This design was run with a modified .lib file in place of the original IHP SG13G2 PDK's. Gate delays, capacitances and power were changed (see the excerpt below), so these are not the results of the original IHP SG13G2. The PDK's .lef, .gds and wire RC files are unchanged.

**src/rtl/encoder_pkg.sv**
```systemverilog
// Shared constants and helpers for the queued priority encoder.
// Latency: n/a (constants and elaboration-time functions only).
// Backpressure: n/a.
package encoder_pkg;

   // Transfer FSM: IDLE has nothing on offer, HOLD presents out_idx with out_valid high
   localparam logic [0:0] IDLE = 1'b0;
   localparam logic [0:0] HOLD = 1'b1;

   // Ceiling log2, used to size the index output from the request count
   function automatic int clog2(input int value);
      int r;
      r = 0;
      for (int i = 0; i < 31; i++) begin
         if ((1 << i) < value) r = i + 1;
      end
      return r;
   endfunction

endpackage

```
**src/rtl/pri_enc_comb.sv**
```systemverilog
// Highest-set-bit priority encoder, N request bits to a W-bit index plus any_set.
// Latency: purely combinational.
// Backpressure: none; idx is 0 and any_set is low when vec is all zero.
module pri_enc_comb #(
   parameter int N = 4,
   parameter int W = 2
)(
   input  logic [N-1:0] vec,
   output logic [W-1:0] idx,
   output logic         any_set
);

   // Scan upward so the highest set bit is the last one written and wins
   always_comb begin
      idx     = '0;
      any_set = |vec;
      for (int i = 0; i < N; i++) begin
         if (vec[i]) idx = W'(i);
      end
   end

endmodule

```
**src/rtl/pri_encoder_4to2_queued.sv**
```systemverilog
// Latches request pulses and hands out the highest pending index over valid/ready.
// Latency: req at edge k -> pending after k -> out_valid after k+1 (2 cycles from idle).
// Backpressure: out_idx/out_valid hold while out_ready is low; requests keep merging into pending.
module pri_encoder_4to2_queued
   import encoder_pkg::*;
#(
   parameter int N = 4,
   localparam int W = clog2(N)
)(
   input  logic         clk,
   input  logic         rst,
   input  logic [N-1:0] req,
   input  logic         out_ready,
   output logic         out_valid,
   output logic [W-1:0] out_idx,
   output logic [N-1:0] pending,
   output logic         overrun
);

   logic [0:0]   state;
   logic         accept;
   logic [N-1:0] cur_mask;
   logic [N-1:0] clr_mask;
   logic [N-1:0] rem;
   logic [W-1:0] pend_idx;
   logic         pend_any;
   logic [W-1:0] rem_idx;
   logic         rem_any;

   assign out_valid = (state == HOLD);
   assign accept    = out_valid & out_ready;
   // One-hot of the index currently on offer
   assign cur_mask  = {{(N-1){1'b0}}, 1'b1} << out_idx;
   assign clr_mask  = accept ? cur_mask : '0;
   // What is left to serve once the current index is taken (this cycle's req not included)
   assign rem       = pending & ~cur_mask;

   // Selection from idle uses the whole pending set
   pri_enc_comb #(.N(N), .W(W)) u_enc_pend (
      .vec     (pending),
      .idx     (pend_idx),
      .any_set (pend_any)
   );

   // Back-to-back reload picks from what remains after the accepted index
   pri_enc_comb #(.N(N), .W(W)) u_enc_rem (
      .vec     (rem),
      .idx     (rem_idx),
      .any_set (rem_any)
   );

   // Pending set: clear the accepted bit, then OR in new requests so a same-cycle re-request survives
   always_ff @(posedge clk or posedge rst) begin
      if (rst) begin
         pending <= '0;
         overrun <= 1'b0;
      end else begin
         pending <= (pending & ~clr_mask) | req;
         if (|(req & pending & ~clr_mask)) overrun <= 1'b1;
      end
   end

   // Transfer FSM: load from pending when idle, hold without preemption, reload or drop after accept
   always_ff @(posedge clk or posedge rst) begin
      if (rst) begin
         state   <= IDLE;
         out_idx <= '0;
      end else begin
         case (state)
            IDLE: begin
               if (pend_any) begin
                  out_idx <= pend_idx;
                  state   <= HOLD;
               end
            end
            HOLD: begin
               if (out_ready) begin
                  if (rem_any) begin
                     out_idx <= rem_idx;
                  end else begin
                     state <= IDLE;
                  end
               end
            end
            default: state <= IDLE;
         endcase
      end
   end

endmodule

```
**config.mk**
```make
export PLATFORM = ihp-sg13g2
export DESIGN_NAME = pri_encoder_4to2_queued
export DESIGN_NICKNAME = d
export VERILOG_FILES = /design/src/rtl/encoder_pkg.sv /design/src/rtl/pri_enc_comb.sv /design/src/rtl/pri_encoder_4to2_queued.sv
export SDC_FILE = /design/constraint.sdc
export NUM_CORES = 1
export LEC_CHECK = 0
export ABC_AREA = 0
export BUFFER_PORTS_ARGS = -buffer_cell sg13g2_buf_2
export CAP_MARGIN = 20
export CELL_PAD_IN_SITES_DETAIL_PLACEMENT = 1
export CELL_PAD_IN_SITES_GLOBAL_PLACEMENT = 1
export CORE_AREA = 35 35 98 101
export DETAILED_ROUTE_END_ITERATION = 12
export DIE_AREA = 0 0 133 136
export LIB_FILES = /design/modified/sg13g2_stdcell_typ_1p20V_25C.lib
export PLACE_DENSITY_LB_ADDON = 0.1
export SLEW_MARGIN = 40
export SYNTH_ARGS = -nofsm -noshare
export SYNTH_HDL_FRONTEND = slang
export SYNTH_HIERARCHICAL = 1
export SYNTH_SLANG_ARGS = --single-unit
```
**constraint.sdc**
```tcl
create_clock -name clk -period 1.4 [get_ports clk]
set_input_delay 0.07 -clock clk [delete_from_list [all_inputs] [get_ports clk]]
set_output_delay 0.07 -clock clk [all_outputs]
set_load 0.02 [all_outputs]
```
**ihp-sg13g2_excerpts/config.mk**
```make
# From ihp-sg13g2/config.mk (excerpt)
# A value set with ?= is a default, which the design's own settings replace.
export DONT_USE_CELLS += \
sg13g2_lgcp_1 \
sg13g2_sighold \
sg13g2_slgcp_1 \
sg13g2_dfrbp_2
export IO_PLACER_V ?= Metal2
export IO_PLACER_H ?= Metal3
export CORE_MARGIN ?= 17.5
export PLACE_DENSITY ?= 0.65
export MIN_ROUTING_LAYER    ?= Metal2
export MAX_ROUTING_LAYER    ?= Metal5
```
**ihp-sg13g2_excerpts/tech.lef**
```lef
# From ihp-sg13g2/lef/sg13g2_tech.lef (excerpt)
LAYER Metal1
  TYPE ROUTING ;
  DIRECTION HORIZONTAL ;
  PITCH 0.42 ;
  WIDTH 0.16 ;
END Metal1
LAYER Metal2
  TYPE ROUTING ;
  DIRECTION VERTICAL ;
  PITCH 0.48 ;
  WIDTH 0.20 ;
END Metal2
LAYER Metal3
  TYPE ROUTING ;
  DIRECTION HORIZONTAL ;
  PITCH 0.42 ;
  WIDTH 0.20 ;
END Metal3
LAYER Metal4
  TYPE ROUTING ;
  DIRECTION VERTICAL ;
  PITCH 0.48 ;
  WIDTH 0.20 ;
END Metal4
LAYER Metal5
  TYPE ROUTING ;
  DIRECTION HORIZONTAL ;
  PITCH 0.42 ;
  WIDTH 0.20 ;
END Metal5
# From ihp-sg13g2/lef/sg13g2_stdcell.lef (excerpt)
SITE CoreSite
  CLASS CORE ;
  SIZE 0.48 BY 3.78 ;
END CoreSite
```
**ihp-sg13g2_excerpts/setRC.tcl**
```tcl
# From ihp-sg13g2/setRC.tcl (excerpt)
# kohm/um and pF/um, for estimates until the routed wires are extracted.
set_layer_rc -layer Metal2 -resistance 2.53519E-03 -capacitance 1.69121E-04
set_layer_rc -layer Metal3 -resistance 1.54329E-03 -capacitance 1.82832E-04
set_layer_rc -layer Metal4 -resistance 6.31424E-04 -capacitance 1.66454E-04
set_layer_rc -layer Metal5 -resistance 6.84051E-04 -capacitance 8.57431E-05
set_wire_rc -signal -resistance 2.07259E-03 -capacitance 1.73072E-04
set_wire_rc -clock -resistance 2.48603E-03 -capacitance 1.44812E-04
```
**ihp-sg13g2_excerpts/modified/cells.lib**
```liberty
/* Modified .lib (not the original IHP SG13G2 values) */
/* An excerpt, not the whole library; the values are the modified ones that the flow read. It holds,
   for a selection of cell families, the type with the most instances after synthesis of run 1. Some
   cells of the worst setup path after layout of run 1 are included. Delay tables are given for some
   arcs of that path, cut to the rows and columns near its slews and loads. Where several tables fit
   an arc's edges, the slowest sets its delay; tables that set no delay on this path are left out.
   Further tables are examples, with their first few index points only. Everything else is left out.
   */
/* /design/modified/sg13g2_stdcell_typ_1p20V_25C.lib (modified) */
library (sg13g2_stdcell_typ_1p20V_25C) {
  delay_model : table_lookup;
  capacitive_load_unit (1,pf);
  leakage_power_unit : "1pW";
  time_unit : "1ns";
  voltage_unit : "1V";
  nom_voltage : 1.2;
  power_lut_template (POWER_7x7ds1) {
    variable_1 : input_transition_time;
    variable_2 : total_output_net_capacitance;
  }
  lu_table_template (TIMING_DELAY_7x7ds1) {
    variable_1 : input_net_transition;
    variable_2 : total_output_net_capacitance;
  }
  power_lut_template (passive_POWER_7x1ds1) {
    variable_1 : input_transition_time;
  }
  cell (sg13g2_a21oi_1) {
    area : 9.072;
    cell_leakage_power : 70.9757;
    pin (Y) {
      direction : "output";
      function : "!((A1*A2)+B1)";
    }
    pin (A1) {
      direction : "input";
      capacitance : 0.00346601;
    }
    pin (A2) {
      direction : "input";
      capacitance : 0.00350691;
    }
    pin (B1) {
      direction : "input";
      capacitance : 0.00331003;
    }
  }
  cell (sg13g2_a22oi_1) {
    area : 10.8486;
    pin (Y) {
      direction : "output";
      function : "!((A1*A2)+(B1*B2))";
      timing () {
        related_pin : "B1";
        timing_sense : negative_unate;
        timing_type : combinational;
        when : "(A1 * !A2)";
        cell_rise (TIMING_DELAY_7x7ds1) {
          index_1 ("0.0186, 0.0966");
          index_2 ("0.001, 0.0234, 0.039");
          values ( \
            "0.0547317, 0.181714, 0.268307", \
            "0.0840899, 0.216218, 0.303079" \
          );
        }
      }
    }
    pin (A1) {
      direction : "input";
      capacitance : 0.00356915;
    }
    pin (A2) {
      direction : "input";
      capacitance : 0.00356004;
    }
    pin (B1) {
      direction : "input";
      capacitance : 0.00349355;
    }
    pin (B2) {
      direction : "input";
      capacitance : 0.0034677;
    }
  }
  cell (sg13g2_and2_1) {
    area : 9.072;
    cell_leakage_power : 56.4201;
    pin (X) {
      direction : "output";
      function : "(A*B)";
      timing () {
        related_pin : "A";
        timing_sense : positive_unate;
        timing_type : combinational;
        cell_rise (TIMING_DELAY_7x7ds1) {
          index_1 ("0.0186, 0.0966, 0.174");
          index_2 ("0.001, 0.0234, 0.039");
          values ( \
            "0.0769051, 0.156695, 0.207391", \
            "0.114245, 0.195164, 0.245772", \
            "0.138749, 0.220626, 0.271496" \
          );
        }
      }
      internal_power () {
        related_pin : "B";
        rise_power (POWER_7x7ds1) {
          index_1 ("0.0186, 0.0966, 0.174");
          index_2 ("0.001, 0.0234");
          values ( \
            "0.00492669, 0.00518044", \
            "0.00477126, 0.00499841", \
            "0.00474294, 0.00493229" \
          );
        }
      }
    }
    pin (A) {
      direction : "input";
      capacitance : 0.00353416;
    }
    pin (B) {
      direction : "input";
      capacitance : 0.00352521;
    }
  }
  cell (sg13g2_dfrbpq_1) {
    area : 48.9888;
    cell_leakage_power : 306.31;
    pin (Q) {
      direction : "output";
      function : "IQ";
    }
    pin (CLK) {
      direction : "input";
      capacitance : 0.00407143;
      internal_power () {
        rise_power (passive_POWER_7x1ds1) {
          index_1 ("0.0186, 0.0966, 0.174");
          values ( \
            "0.0109363, 0.0105539, 0.01058" \
          );
        }
      }
    }
    pin (D) {
      direction : "input";
      capacitance : 0.00208684;
    }
    pin (RESET_B) {
      direction : "input";
      capacitance : 0.00747739;
    }
    ff (IQ,IQN) {
      clear : "RESET_B'";
      clocked_on : "CLK";
      next_state : "D";
    }
  }
  cell (sg13g2_dfrbpq_2) {
    area : 50.8032;
    pin (Q) {
      direction : "output";
      function : "IQ";
      timing () {
        related_pin : "CLK";
        timing_sense : non_unate;
        timing_type : rising_edge;
        cell_rise (TIMING_DELAY_7x7ds1) {
          index_1 ("0.0186, 0.0966, 0.174");
          index_2 ("0.001, 0.0468");
          values ( \
            "0.254568, 0.363652", \
            "0.311643, 0.420713", \
            "0.350687, 0.459733" \
          );
        }
      }
    }
    pin (CLK) {
      direction : "input";
      capacitance : 0.00408522;
    }
    pin (D) {
      direction : "input";
      capacitance : 0.00209222;
    }
    pin (RESET_B) {
      direction : "input";
      capacitance : 0.00754216;
    }
    ff (IQ,IQN) {
      clear : "RESET_B'";
      clocked_on : "CLK";
      next_state : "D";
    }
  }
  cell (sg13g2_inv_1) {
    area : 5.4432;
    cell_leakage_power : 51.6626;
    pin (Y) {
      direction : "output";
      function : "!(A)";
      timing () {
        related_pin : "A";
        timing_sense : negative_unate;
        timing_type : combinational;
        cell_rise (TIMING_DELAY_7x7ds1) {
          index_1 ("0.0186, 0.0966");
          index_2 ("0.001, 0.0234, 0.039");
          values ( \
            "0.0269398, 0.111215, 0.167859", \
            "0.0521818, 0.166866, 0.225768" \
          );
        }
      }
    }
    pin (A) {
      direction : "input";
      capacitance : 0.00346961;
    }
  }
  cell (sg13g2_nand2_1) {
    area : 7.2576;
    cell_leakage_power : 42.2477;
    pin (Y) {
      direction : "output";
      function : "!(A*B)";
      timing () {
        related_pin : "A";
        timing_sense : negative_unate;
        timing_type : combinational;
        cell_fall (TIMING_DELAY_7x7ds1) {
          index_1 ("0.174, 0.3294");
          index_2 ("0.001, 0.0234");
          values ( \
            "0.098659, 0.301797", \
            "0.125001, 0.385733" \
          );
        }
      }
    }
    pin (A) {
      direction : "input";
      capacitance : 0.00300137;
    }
    pin (B) {
      direction : "input";
      capacitance : 0.00309724;
    }
  }
  cell (sg13g2_nor2_1) {
    area : 7.2576;
    cell_leakage_power : 55.5587;
    pin (Y) {
      direction : "output";
      function : "!(A+B)";
    }
    pin (A) {
      direction : "input";
      capacitance : 0.00325353;
    }
    pin (B) {
      direction : "input";
      capacitance : 0.00312339;
    }
  }
  cell (sg13g2_nor2b_2) {
    area : 12.7008;
    pin (Y) {
      direction : "output";
      function : "!(A+!B_N)";
      timing () {
        related_pin : "B_N";
        timing_sense : positive_unate;
        timing_type : combinational;
        cell_rise (TIMING_DELAY_7x7ds1) {
          index_1 ("0.0186, 0.0966");
          index_2 ("0.001, 0.0468");
          values ( \
            "0.110766, 0.301715", \
            "0.164383, 0.355499" \
          );
        }
      }
    }
    pin (A) {
      direction : "input";
      capacitance : 0.00606867;
    }
    pin (B_N) {
      direction : "input";
      capacitance : 0.0028681;
    }
  }
  cell (sg13g2_o21ai_1) {
    area : 9.072;
    cell_leakage_power : 63.32;
    pin (Y) {
      direction : "output";
      function : "!((A1+A2)*B1)";
      timing () {
        related_pin : "B1";
        timing_sense : negative_unate;
        timing_type : combinational;
        when : "(!A1 * A2)";
        cell_rise (TIMING_DELAY_7x7ds1) {
          index_1 ("0.0186, 0.0966, 0.174, 0.3294");
          index_2 ("0.001, 0.0234, 0.039");
          values ( \
            "0.0408896, 0.162026, 0.243596", \
            "0.0779875, 0.229719, 0.313062", \
            "0.0975192, 0.286182, 0.376352", \
            "0.125201, 0.376859, 0.486614" \
          );
        }
      }
      internal_power () {
        related_pin : "B1";
        rise_power (POWER_7x7ds1) {
          index_1 ("0.0186, 0.0966, 0.174");
          index_2 ("0.001, 0.0234, 0.039");
          values ( \
            "0.00132913, 0.00173218, 0.0017262", \
            "0.00120876, 0.00154695, 0.00157753", \
            "0.00132513, 0.00143342, 0.00154043" \
          );
        }
      }
    }
    pin (A1) {
      direction : "input";
      capacitance : 0.0047876;
    }
    pin (A2) {
      direction : "input";
      capacitance : 0.00474365;
    }
    pin (B1) {
      direction : "input";
      capacitance : 0.00455767;
    }
  }
  cell (sg13g2_or2_1) {
    area : 9.072;
    cell_leakage_power : 48.2559;
    pin (X) {
      direction : "output";
      function : "(A+B)";
    }
    pin (A) {
      direction : "input";
      capacitance : 0.00274031;
    }
    pin (B) {
      direction : "input";
      capacitance : 0.0025498;
    }
  }
  cell (sg13g2_or3_1) {
    area : 12.7008;
    pin (X) {
      direction : "output";
      function : "(A+B+C)";
      timing () {
        related_pin : "C";
        timing_sense : positive_unate;
        timing_type : combinational;
        cell_fall (TIMING_DELAY_7x7ds1) {
          index_1 ("0.0186, 0.0966");
          index_2 ("0.001, 0.0234");
          values ( \
            "0.141926, 0.236074", \
            "0.178044, 0.273012" \
          );
        }
      }
    }
    pin (A) {
      direction : "input";
      capacitance : 0.0028796;
    }
    pin (B) {
      direction : "input";
      capacitance : 0.00280567;
    }
    pin (C) {
      direction : "input";
      capacitance : 0.00266742;
    }
  }
}
```
(results with the modified .lib)
Word level (Yosys, flattened, before mapping)

Index checks and enable logic that the tools add are counted.

Logic and storage cells: 36
Bits in writable memories: 0
Bits in read-only memories: 0
Bits of input ports: 7
Register bits after elaboration: 8
Memories kept: 0
Bits in latches: 0

Shift operators: 1
Bitwise logic cells: 9
Div/mod/pow operators: 0
$mul: 0
Reductions and logical operators: 4
Equality and inequality tests: 3
Mux-type cells: 15
Order comparisons: 0
$add $sub $neg: 0

Operators by type and width:

| kind                                                                     | count |
|---|---|
| 4-bit AND                                                                | 4 |
| 2-bit 2-to-1 mux                                                         | 7 |
| 4-bit OR reduction                                                       | 3 |
| 4-bit NOT                                                                | 2 |
| 1-bit 2-to-1 mux                                                         | 5 |
| 4-bit 2-to-1 mux                                                         | 1 |
| 2-bit inequality test (second input constant)                            | 2 |
| 4-bit OR                                                                 | 1 |
| 2-bit case mux with 2 select lines                                       | 1 |
| 1-bit by 2-bit << shifter with 4-bit output (first input constant)       | 1 |
| 3-bit AND reduction                                                      | 1 |
| 2-bit by 1-bit inequality test with 1-bit output (second input constant) | 1 |
| 1-bit case mux with 2 select lines                                       | 1 |
| 1-bit AND                                                                | 1 |
| 1-bit NOT                                                                | 1 |

Depth between registers and ports, before layout

Gate-level depths: netlist of run 1.

Depth in word-level cells: 9
Gate-level depth with buffers: 7
Mapped depth without buffers: 7

Modules after synthesis

Netlist of run 1, hierarchy kept.

By module, submodules not included:

| module                  | cells each | area an instance (um2) | instances | seq. area each (um2) |
|---|---|---|---|---|
| pri_encoder_4to2_queued | 48         | 749.3                  | 1         | 391.9 |
| pri_enc_comb            | 4          | 39.9                   | 2         | 0.0 |

Worst setup path after synthesis of run 1

OpenSTA, ideal clock, no wires.

Path kind: flip-flop to flip-flop
Start point: register out_idx[1]
End point: register out_idx[0]
Stages on the path, launching flop included: 8
Slack: -0.249 ns
Buffers on the path: 0
Arrival: 1.431 ns
Cells stage by stage: dfrbpq_1 nor2b_2 nor2_1 or2_1 or3_1 a22oi_1 nand2_1 o21ai_1

Elaborated cells between the ends (all ways): 12

RTL lines:

| what                                                       | line                          | text |
|---|---|---|
| start: declaration                                         | pri_encoder_4to2_queued.sv:15 | `output logic [W-1:0] out_idx,` |
| start signal: assignment                                   | pri_encoder_4to2_queued.sv:72 | `out_idx <= pend_idx;` |
| start signal: assignment                                   | pri_encoder_4to2_queued.sv:79 | `out_idx <= rem_idx;` |
| 1-bit by 2-bit << shifter with 4-bit output                | pri_encoder_4to2_queued.sv:33 | `assign cur_mask = {{(N-1){1'b0}}, 1'b1} << out_idx;` |
| 4-bit NOT                                                  | pri_encoder_4to2_queued.sv:36 | `assign rem = pending & ~cur_mask;` |
| 4-bit AND                                                  | pri_encoder_4to2_queued.sv:36 |  |
| named net rem[2]                                           | pri_encoder_4to2_queued.sv:24 | `logic [N-1:0] rem;` |
| 4-bit OR reduction                                         | pri_enc_comb.sv:16            | `any_set = \|vec;` |
| named net rem_any                                          | pri_encoder_4to2_queued.sv:28 | `logic rem_any;` |
| 2-bit by 1-bit inequality test with 1-bit output (no line) | --                            |  |
| 3-bit AND reduction (no line)                              | --                            |  |

The timed path passes the listed nets, and every way through them passes these cells. The select of a mux whose other input is x is not followed.
A chain may end at the register's enable or synchronous reset.

Worst setup path after layout of run 1

Start point: register out_idx[1]
End point: register out_idx[1]

Cells in the longest elaborated chain, start to end: 8
Elaborated cells between the ends (all ways): 11

Ends and longest elaborated chain:

| what                                        | line                          | text |
|---|---|---|
| 1-bit by 2-bit << shifter with 4-bit output | pri_encoder_4to2_queued.sv:33 |  |
| 4-bit NOT                                   | pri_encoder_4to2_queued.sv:36 |  |
| 4-bit AND                                   | pri_encoder_4to2_queued.sv:36 |  |
| named net rem[2]                            | pri_encoder_4to2_queued.sv:24 |  |
| 2-bit 2-to-1 mux (2 in series)              | pri_enc_comb.sv:18            | `if (vec[i]) idx = W'(i);` |
| named net rem_idx[1]                        | pri_encoder_4to2_queued.sv:27 | `logic [W-1:0] rem_idx;` |
| 2-bit 2-to-1 mux                            | pri_encoder_4to2_queued.sv:78 | `if (rem_any) begin` |
| 2-bit 2-to-1 mux                            | pri_encoder_4to2_queued.sv:77 | `if (out_ready) begin` |
| 2-bit case mux with 2 select lines          | pri_encoder_4to2_queued.sv:69 | `case (state)` |

The timed path passes the listed nets, and every way through them passes these cells. The select of a mux whose other input is x is not followed.

The excerpt's cells in the synthesized netlist of run 1

Instances and area:

| cell            | count | total area (um2) |
|---|---|---|
| dfrbpq_1        | 8     | 391.9 |
| and2_1          | 7     | 63.5 |
| inv_1           | 7     | 38.1 |
| o21ai_1         | 6     | 54.4 |
| a21oi_1         | 4     | 36.3 |
| or2_1           | 3     | 27.2 |
| nand2_1         | 3     | 21.8 |
| or3_1           | 2     | 25.4 |
| a22oi_1         | 2     | 21.7 |
| nor2_1          | 2     | 14.5 |
| nor2b_2         | 1     | 12.7 |
| other types (7) | 11    | 121.6 |
| all cells       | 56    | 829.1 |

Slew, load and delay along the final worst setup path of run 1

Extracted parasitics: loads include the wires, and delays are computed at the effective capacitance, not at the whole load.

Path kind: flip-flop to flip-flop
Clock arrival at the launching flip-flop: 0.1914 ns

Arc by arc:

| cell     | pins   | transitions | input wire delay (ns) | input transition (ns) | output load (pF) | cell delay (ns) |
|---|---|---|---|---|---|---|
| dfrbpq_2 | CLK->Q | rise->rise  | 0.0000                | 0.0737                | 0.0182           | 0.3358 |
| nor2b_2  | B_N->Y | rise->rise  | 0.0000                | 0.0752                | 0.0107           | 0.1899 |
| nor2_2   | B->Y   | rise->fall  | 0.0001                | 0.0960                | 0.0084           | 0.0767 |
| or2_1    | A->X   | fall->fall  | 0.0000                | 0.0497                | 0.0104           | 0.1658 |
| or3_1    | C->X   | fall->fall  | 0.0000                | 0.0607                | 0.0094           | 0.1970 |
| a22oi_1  | B1->Y  | fall->rise  | 0.0001                | 0.0658                | 0.0203           | 0.1845 |
| nand2_1  | A->Y   | rise->fall  | 0.0003                | 0.1939                | 0.0053           | 0.1426 |
| o21ai_1  | B1->Y  | fall->rise  | 0.0000                | 0.1044                | 0.0030           | 0.0938 |

Arrival: 1.5782 ns
Required time: 1.3873 ns
Slack: -0.1909 ns

(results with the modified .lib)
==> results.sh, run 1 <==
export IMPL_outcome="finished with violations"
export IMPL_violations="setup timing"
export IMPL_ys_warn_count=5
export IMPL_worstSkewPairLatency_ps=190
export IMPL_arrival_ps=1580
export IMPL_drt_total_wl_microns=2440
export IMPL_drt_pass1_iter_count=2
export IMPL_cp_slowest_cell="dfrbpq_2"
export IMPL_cts_tree="done"
export IMPL_cts_root_buffer="buf_2"
export IMPL_power_density_mw_per_mm2=784
export IMPL_crit_family="simple AND/OR/NAND/NOR gates"
export IMPL_tightest_slew_ps=450
export IMPL_antenna_found_initial=0
export IMPL_cp_depth=7
export IMPL_ys_flop_type="dfrbpq_1"
export IMPL_die_h_microns=136
export IMPL_synth_distinct_cells=18
export IMPL_relSlewSlack_pct=82.0
export IMPL_hold_path_cell_count=2
export IMPL_cpPeakStageDelay_ps=340
export IMPL_initial_core_util_pct=21.8
export IMPL_rows=16
export IMPL_clkTransAtPathRegs_ps=80
export IMPL_portBuffers=14
export IMPL_hpwl_microns=1920
export IMPL_skew_ps=2.64
export IMPL_grt_total_usage_pct=1.92
export IMPL_first_iter_violations=18
export IMPL_place_ws_ps=-137
export IMPL_layout_drive_gt1_share_pct=27.8
export IMPL_drv_fanout=0
export IMPL_fmax_mhz=629
export IMPL_dp_cells=87
export IMPL_hold_path_class="in -> reg"
export IMPL_p_leak_uw=0.0865
export IMPL_synthCells=56
export IMPL_critPathMaxFanout=4
export IMPL_regToRegEndpoint="out_idx[1]"
export IMPL_antennaDiodeCount=0
export IMPL_layout_cells_non_filler=97
export IMPL_cp_endpoint="out_idx[1]"
export IMPL_grt_pass1_wl_microns=3590
export IMPL_avgRoutedWirePerCell_microns=25.2
export IMPL_synth_top_area_share_pct=47.3
export IMPL_path_cells="nor2b_2 -> nor2_2 -> or2_1 -> or3_1 -> a22oi_1 -> nand2_1 -> o21ai_1"
export IMPL_dieArea_sq_mm=0.0181
export IMPL_synthesis_nets=63
export IMPL_synth_top_area_cell="dfrbpq_1"
export IMPL_hold_viol_final=0
export IMPL_setup_viol=2
export IMPL_start_kind="flop"
export IMPL_worst_slack_ps=-191
export IMPL_final_max_slew_viol_count=0
export IMPL_worstPathRequired_ps=1390
export IMPL_irDropWorstVdd_uv=6780
export IMPL_clock_sinks=8
export IMPL_path_buf_inv=0
export IMPL_final_nets=105
export IMPL_grt_max_degree=9
export IMPL_syn_to_final_growth_pct=41.6
export IMPL_cts_made_buffers=3
export IMPL_max_cap_violations=0
export IMPL_drc=0
export IMPL_vias=490
export IMPL_boundaryPins=15
export IMPL_grt_overflow_total=0
export IMPL_die_x_microns=133
export IMPL_ys_seq_area_share_pct=47.3
export IMPL_fin_crit_sh_pct=114
export IMPL_r2r_start="out_idx[1]"
export IMPL_avgViaCountPerCell=5.05
export IMPL_drtAntennaViolNets=0
export IMPL_hold_buffers=0
export IMPL_reg2reg_depth=7
export IMPL_crit_path_start="out_idx[1]"
export IMPL_syn_area_sq_um=829
export IMPL_avgSynthCellArea_sq_um=14.8
export IMPL_synth_area_leaders="dfrbpq_1 47%, and2_1 7.7%, o21ai_1 6.6%"
export IMPL_place_gp_congestion=0.474
export IMPL_rsz0062_at_grt="yes"
export IMPL_period_minus_slack_ps=1590
export IMPL_ys_seq_elements=8
export IMPL_r2r_slack_ps=-190
export IMPL_ctsHtreeMaxLevel=1
export IMPL_core_area_sq_mm=0.00380
export IMPL_end_kind="flop"
export IMPL_grt_pass1_vias=532
export IMPL_critPathKind="reg -> reg"
export IMPL_nWellTaps=0
export IMPL_cts_path_max_buffers=2
## cells by family after synthesis
kind of cell,Yosys count,synth area share [%]
AO/OA/AOI/OAI,15,18.2
buffers and inverters,7,4.60
AND/OR/NAND/NOR,26,30.0
flip-flops,8,47.3
## placed cells by master (no fill, tap or decap), types with 2 or more instances in the layout
cell type  synthesis  routed
nand2_1            3       2
dfrbpq_2           0       2
dfrbpq_1           8       6
nand2_2            2       3
a22oi_1            2       2
or3_1              2       2
and2_1             7       7
a21oi_1            4       4
nand2b_1           2       2
buf_1              0      23
nor2_2             0       2
o21ai_1            6       6
buf_2              0      18
inv_1              7       7
a21o_1             3       3
or2_1              3       3
## flip-flops by register name (all words and copies together) (netlist names)
signal / count
pending: 4
out_valid: 1
overrun: 1
out_idx: 2
## cell type report
| class | instances | area (sq um) |
|---|---|---|
| Clock buffer | 4 | 34.5 |
| Fill cell | 295 | 2630 |
| Sequential cell | 8 | 396 |
| Multi-Input combinational cell | 41 | 410 |
| Timing Repair Buffer | 37 | 296 |
| Inverter | 7 | 38.1 |
## worst min-delay path by stage
| stage | startpoint | end | slack, ps |
|---|---|---|---|
| 6_report | req[0] | pending[0] | 50 |
| 5_1_grt | req[0] | pending[0] | 40 |
| 4_1_cts | req[0] | pending[0] | 50 |
| 3_5_place_dp | req[0] | pending[0] | 270 |
| 3_3_place_gp | req[0] | pending[0] | 270 |
| 2_1_floorplan | req[0] | pending[0] | 190 |
## report_power, final
group | switching, uW | total (uW) | internal [uW]
Sequential | 34.8 | 390 | 355
Clock | 69.5 | 123 | 53.8
Combinational | 224 | 407 | 183
Total | 328 | 920 | 592
## repair_timing
action | 4_1_cts | 5_1_grt
resized for setup | 0 | 2
pin swaps | 2 | 2
setup buffers | 3 | 3
cloned | 0 | 0
endpoints found under the setup margin | 2 | 3
## cells in the mapped netlist (2+ instances only)
cell type,instances
a21o_1,3
a21oi_1,4
a22oi_1,2
and2_1,7
dfrbpq_1,8
inv_1,7
nand2_1,3
nand2_2,2
nand2b_1,2
nor2_1,2
o21ai_1,6
or2_1,3
or3_1,2
## stage by stage
| stage | total power [uW] | hold WS (ps) | utilization (%) | TNS (ps) | area (sq um) |
|---|---|---|---|---|---|
| after floorplan | 591 | 187 | - | -260 | 836 |
| after global placement | 763 | 267 | 28.6 | -195 | 1090 |
| after detailed placement | 762 | 272 | 28.6 | -256 | 1090 |
| after CTS | 900 | 47.2 | 30.1 | -284 | 1140 |
| after global routing | 983 | 35.2 | 30.9 | -523 | 1170 |
| final | 920 | 52.2 | 30.9 | -362 | 1170 |
## per-layer routing
| metal | vias up | wire length, microns | global-route usage, % |
|---|---|---|---|
| Metal1 | 273 | - | - |
| Metal2 | 217 | 1310 | 4.34 |
| Metal3 | 0 | 1140 | 3.44 |
| Metal4 | 0 | 0 | 0 |
| Metal5 | - | 0 | 0 |
Note: power is estimated with default switching activity, not from simulation.
==> inputs of run 2 (changes only) <==
--- a/config.mk
+++ b/config.mk
@@ -8,7 +8,7 @@
 export ABC_AREA = 0
 export BUFFER_PORTS_ARGS = -buffer_cell sg13g2_buf_2
 export CAP_MARGIN = 20
-export CELL_PAD_IN_SITES_DETAIL_PLACEMENT = 1
+export CELL_PAD_IN_SITES_DETAIL_PLACEMENT = 0
 export CELL_PAD_IN_SITES_GLOBAL_PLACEMENT = 1
 export CORE_AREA = 35 35 98 101
 export DETAILED_ROUTE_END_ITERATION = 12
(results with the modified .lib)
==> run 2 against run 1 <==
Against the previous run: the run still ends with setup timing unresolved; die area unchanged; power down 0.15%; hold slack better by 4.0 ps; clock skew down 1.8 ps; critical path type unchanged; highest routed layer is now Metal4.
==> results.sh, run 2 (same netlist as run 1, synthesis figures left out) <==
export IMPL_outcome="finished with violations"
export IMPL_violations="setup timing"
export IMPL_first_iter_violations=12
export IMPL_cts_path_max_buffers=2
export IMPL_layout_commonest_cell="buf_1"
export IMPL_max_cap_violations=0
export IMPL_critPathMaxFanout=4
export IMPL_arrival_ps=1580
export IMPL_cp_slowest_cell="dfrbpq_2"
export IMPL_crit_family="simple AND/OR/NAND/NOR gates"
export IMPL_place_gp_congestion=0.474
export IMPL_n_fill_cell=265
export IMPL_period_minus_slack_ps=1610
export IMPL_place_ws_ps=-126
export IMPL_final_nets=105
export IMPL_vias=498
export IMPL_boundaryPins=15
export IMPL_core_area_sq_mm=0.00380
export IMPL_antennaDiodeCount=0
export IMPL_internal_power_uw=596
export IMPL_p_switching_uw=322
export IMPL_drt_pass1_iter_count=2
export IMPL_finalPower_uw=919
export IMPL_syn_to_final_growth_pct=41.8
export IMPL_portBuffers=14
export IMPL_clkTransAtPathRegs_ps=70
export IMPL_layout_common_cells="23 x buf_1, 18 x buf_2, 7 x and2_1"
export IMPL_end_kind="flop"
export IMPL_avgViaCountPerCell=5.13
export IMPL_fin_hold_ws_ps=56.2
export IMPL_cpPeakStageDelay_ps=340
export IMPL_hpwl_microns=1840
export IMPL_skew_ps=0.852
export IMPL_critPathKind="reg -> reg"
export IMPL_hold_viol_final=0
export IMPL_grt_overflow_total=0
export IMPL_cts_root_buffer="buf_2"
export IMPL_rsz0062_at_grt="yes"
export IMPL_drtAntennaViolNets=0
export IMPL_p_leak_uw=0.0916
export IMPL_antenna_found_initial=0
export IMPL_worstPathRequired_ps=1380
export IMPL_ctsHtreeMaxLevel=1
export IMPL_die_x_microns=133
export IMPL_drv_fanout=0
export IMPL_power_density_mw_per_mm2=781
export IMPL_cts_tree="done"
export IMPL_worstSkewPairLatency_ps=190
export IMPL_cts_made_buffers=3
export IMPL_path_buf_inv=0
export IMPL_clock_sinks=8
export IMPL_dieArea_sq_mm=0.0181
export IMPL_fin_setup_tns_ps=-409
export IMPL_rows=16
export IMPL_hold_buffers=0
export IMPL_largest_reg_flops=4
export IMPL_irDropWorstVdd_uv=2600
export IMPL_layout_drive_gt1_share_pct=28.9
export IMPL_netSwitchingFraction_pct=35.1
export IMPL_grt_pass1_vias=516
export IMPL_utilization_pct=30.9
export IMPL_worst_slack_ps=-208
export IMPL_fin_crit_sh_pct=115
export IMPL_regMostFlops="pending"
export IMPL_die_h_microns=136
export IMPL_p_comb_share_pct=44.2
export IMPL_clkPwrFrac_pct=13.1
export IMPL_tightest_slew_ps=420
export IMPL_start_kind="flop"
export IMPL_drc=0
export IMPL_initial_core_util_pct=21.8
export IMPL_fmax_mhz=622
export IMPL_hold_path_class="in -> reg"
export IMPL_nWellTaps=0
export IMPL_drt_total_wl_microns=2340
export IMPL_grt_pass1_wl_microns=3510
export IMPL_grt_max_degree=9
export IMPL_relSlewSlack_pct=83.3
export IMPL_grt_total_usage_pct=1.89
export IMPL_top_regs="pending x4, out_idx x2"
export IMPL_path_cells="nor2b_2 -> nor2_2 -> or2_1 -> or3_1 -> a22oi_1 -> nand2_2 -> o21ai_1"
export IMPL_avgRoutedWirePerCell_microns=24.1
export IMPL_final_max_slew_viol_count=0
export IMPL_p_seq_share_pct=42.7
export IMPL_setup_viol=2
run 2: cell types whose count changed in the layout (fill, tap and decap cells not counted):
cell | before | now
inv_2 | 0 | 1
inv_1 | 7 | 6
run 2: final timing paths:
path	startpoint	endpoint	slack (ps)	depth (start not counted)
worst min-delay path	req[0]	pending[0]	60	2
worst max register to register	out_idx[1]	out_idx[1]	-210	7
worst min register to register	pending[0]	pending[0]	520	1
min in group asynchronous	rst	out_idx[1]	580	2
max in group asynchronous	rst	out_idx[0]	790	2
worst max-delay path	out_idx[1]	out_idx[1]	-210	7
run 2: power groups by stage:
stage / clock network, uW / registers (uW) / logic, uW
2_1_floorplan: 0 / 430 / 161
3_3_place_gp: 0 / 394 / 369
3_5_place_dp: 0 / 397 / 361
4_1_cts: 124 / 391 / 397
5_1_grt: 131 / 398 / 446
6_report: 120 / 393 / 406
run 2: through the flow:
stage | instances | instance area, sq um
after global routing | 97 | 1180
final | 97 | 1180
after floorplan | 56 | 836
after CTS | 98 | 1170
after global placement | 87 | 1090
after detailed placement | 87 | 1090
run 2: layout make-up:
class,instances,area [sq um],area share [%]
Inverter,7,39.9,3.40
Multi-Input combinational cell,41,410,34.9
Clock buffer,4,34.5,2.93
Timing Repair Buffer,37,296,25.2
Sequential cell,8,396,33.6
run 2: what timing repair did:
item | 4_1_cts | 5_1_grt
setup endpoints to repair | 2 | 4
setup buffers | 7 | 1
gates resized for setup | 0 | 3
gates cloned | 0 | 0
pin swaps | 2 | 2
run 2: layer usage:
| metal | vias up | global-route usage [%] | wire, microns |
|---|---|---|---|
| Metal1 | 274 | - | - |
| Metal2 | 216 | 4.36 | 1210 |
| Metal3 | 8 | 3.32 | 1080 |
| Metal4 | 0 | 0 | 49 |
| Metal5 | - | 0 | 0 |
==> inputs of run 3 (changes only) <==
--- a/config.mk
+++ b/config.mk
@@ -9,7 +9,7 @@
 export BUFFER_PORTS_ARGS = -buffer_cell sg13g2_buf_2
 export CAP_MARGIN = 20
 export CELL_PAD_IN_SITES_DETAIL_PLACEMENT = 0
-export CELL_PAD_IN_SITES_GLOBAL_PLACEMENT = 1
+export CELL_PAD_IN_SITES_GLOBAL_PLACEMENT = 2
 export CORE_AREA = 35 35 98 101
 export DETAILED_ROUTE_END_ITERATION = 12
 export DIE_AREA = 0 0 133 136
(results with the modified .lib)
==> run 3 against run 2 <==
Against the previous run: hold slack barely moved; non-clock buffer count fell by 3; critical path depth did not move; sequential share of layout area rose by 0.63 points; die area did not move; first-iteration DRC count rose by 17%; register-to-register slack improved by 30 ps; core utilization fell by 0.57 points; the flow still finishes with violations (setup timing); cell count fell by 3.1%.
==> results.sh, run 3 (same netlist as run 1, synthesis figures left out) <==
export IMPL_hold_path_class="in -> reg"
export IMPL_die_h_microns=136
export IMPL_irDropWorstVdd_uv=3820
export IMPL_cts_tree="done"
export IMPL_top_regs="pending x4, out_idx x2"
export IMPL_nWellTaps=0
export IMPL_first_iter_violations=14
export IMPL_clkPwrFrac_pct=13.7
export IMPL_layout_common_cells="19 x buf_2, 19 x buf_1, 7 x inv_1, 7 x and2_1"
export IMPL_ctsHtreeMaxLevel=1
export IMPL_rows=16
export IMPL_worst_slack_ps=-175
export IMPL_p_seq_share_pct=43.2
export IMPL_antennaDiodeCount=0
export IMPL_wl_metal4_microns=35
export IMPL_start_kind="flop"
export IMPL_cts_path_max_buffers=2
export IMPL_outcome="finished with violations"
export IMPL_drv_fanout=0
export IMPL_die_x_microns=133
export IMPL_layout_drive_gt1_share_pct=29.8
export IMPL_avgViaCountPerCell=5.10
export IMPL_relSlewSlack_pct=83.6
export IMPL_grt_overflow_total=0
export IMPL_p_switching_uw=314
export IMPL_drt_total_wl_microns=2180
export IMPL_netSwitchingFraction_pct=34.9
export IMPL_p_comb_share_pct=43.2
export IMPL_cts_made_buffers=3
export IMPL_grt_max_degree=9
export IMPL_worstPathRequired_ps=1390
export IMPL_final_area_sq_mm=0.00115
export IMPL_end_kind="flop"
export IMPL_hold_viol_final=0
export IMPL_skew_ps=1.70
export IMPL_wl_metal3_microns=1100
export IMPL_clock_sinks=8
export IMPL_drt_metal2_wl_microns=1040
export IMPL_fin_crit_sh_pct=113
export IMPL_hpwl_microns=1850
export IMPL_setup_viol=2
export IMPL_vias=479
export IMPL_syn_to_final_growth_pct=39.2
export IMPL_avgRoutedWirePerCell_microns=23.1
export IMPL_grt_pass1_wl_microns=3450
export IMPL_placed_area_sq_mm=0.00109
export IMPL_grt_pass1_vias=548
export IMPL_drt_pass1_iter_count=4
export IMPL_initial_core_util_pct=21.8
export IMPL_portBuffers=14
export IMPL_antenna_found_initial=0
export IMPL_n_fill_cell=286
export IMPL_p_leak_uw=0.0903
export IMPL_internal_power_uw=585
export IMPL_rsz0062_at_grt="yes"
export IMPL_dieArea_sq_mm=0.0181
export IMPL_drtAntennaViolNets=0
export IMPL_power_density_mw_per_mm2=779
export IMPL_cts_root_buffer="buf_2"
export IMPL_critPathKind="reg -> reg"
export IMPL_max_cap_violations=0
export IMPL_final_nets=102
export IMPL_regMostFlops="pending"
export IMPL_period_minus_slack_ps=1580
export IMPL_place_gp_congestion=0.480
export IMPL_fin_setup_tns_ps=-334
export IMPL_fmax_mhz=635
export IMPL_place_ws_ps=-166
export IMPL_boundaryPins=15
export IMPL_clkTransAtPathRegs_ps=70
export IMPL_core_area_sq_mm=0.00380
export IMPL_tightest_slew_ps=410
export IMPL_largest_reg_flops=4
export IMPL_final_max_slew_viol_count=0
export IMPL_grt_total_usage_pct=1.82
export IMPL_worstSkewPairLatency_ps=200
export IMPL_violations="setup timing"
export IMPL_critPathMaxFanout=5
export IMPL_arrival_ps=1560
export IMPL_drc=0
-- run 3: changes by cell type in the layout (fill, tap and decap cells not counted), sizes merged --
cell | previous run | this run
buf | 41 | 38
-- run 3: worst paths after layout --
kind	from	endpoint	slack, ps	cells past startpoint
worst max-delay path	out_idx[1]	out_idx[0]	-180	7
worst min-delay path	req[0]	pending[0]	60	2
worst max register to register	out_idx[1]	out_idx[0]	-180	7
worst min register to register	pending[0]	pending[0]	510	1
max in group asynchronous	rst	out_valid	800	2
min in group asynchronous	rst	out_idx[1]	560	2
-- run 3: repair_timing --
action | CTS | global route
resized for setup | 0 | 2
setup buffers | 3 | 0
setup endpoints to repair | 2 | 3
gates cloned | 0 | 0
pin swaps | 2 | 4
hold buffers | 0 | 0
-- run 3: power by group through the flow --
stage	logic, uW	registers (uW)	clock network (uW)
2_1_floorplan	161	430	0
3_3_place_gp	380	393	0
3_5_place_dp	373	396	0
4_1_cts	389	390	127
5_1_grt	432	394	136
6_report	388	388	123
-- run 3: final cells by class --
cell class | instances | area (sq um) | area share, %
Multi-Input combinational cell | 41 | 410 | 35.5
Sequential cell | 8 | 396 | 34.3
Timing Repair Buffer | 34 | 276 | 23.9
Inverter | 7 | 38.1 | 3.30
Clock buffer | 4 | 34.5 | 2.99
-- run 3: metal layers --
metal	vias to the layer above	track usage (%)	share of wire [%]
Metal2	208	3.98	48
Metal3	4	3.34	50
Metal4	0	0	1.6
Metal1	267	-	-
Metal5	-	0	0
-- run 3: through the flow --
step           instances  hold slack (ps)  total power [uW]  utilization [%]
3_3_place_gp          87              273               773             28.7
3_5_place_dp          87              275               768             28.7
5_1_grt               94             42.2               962             30.3
2_1_floorplan         56              187               591                -
4_1_cts               94             47.7               905             30.2
6_report              94             55.8               899             30.3
-- run 3: worst max-delay path, stage by stage (launching register included) --
cell and delay (ps):
dfrbpq_2 350, nor2b_2 200, nor2_2 70, or2_1 150, or3_1 190, a22oi_1 180
nand2_1 140, o21ai_1 90
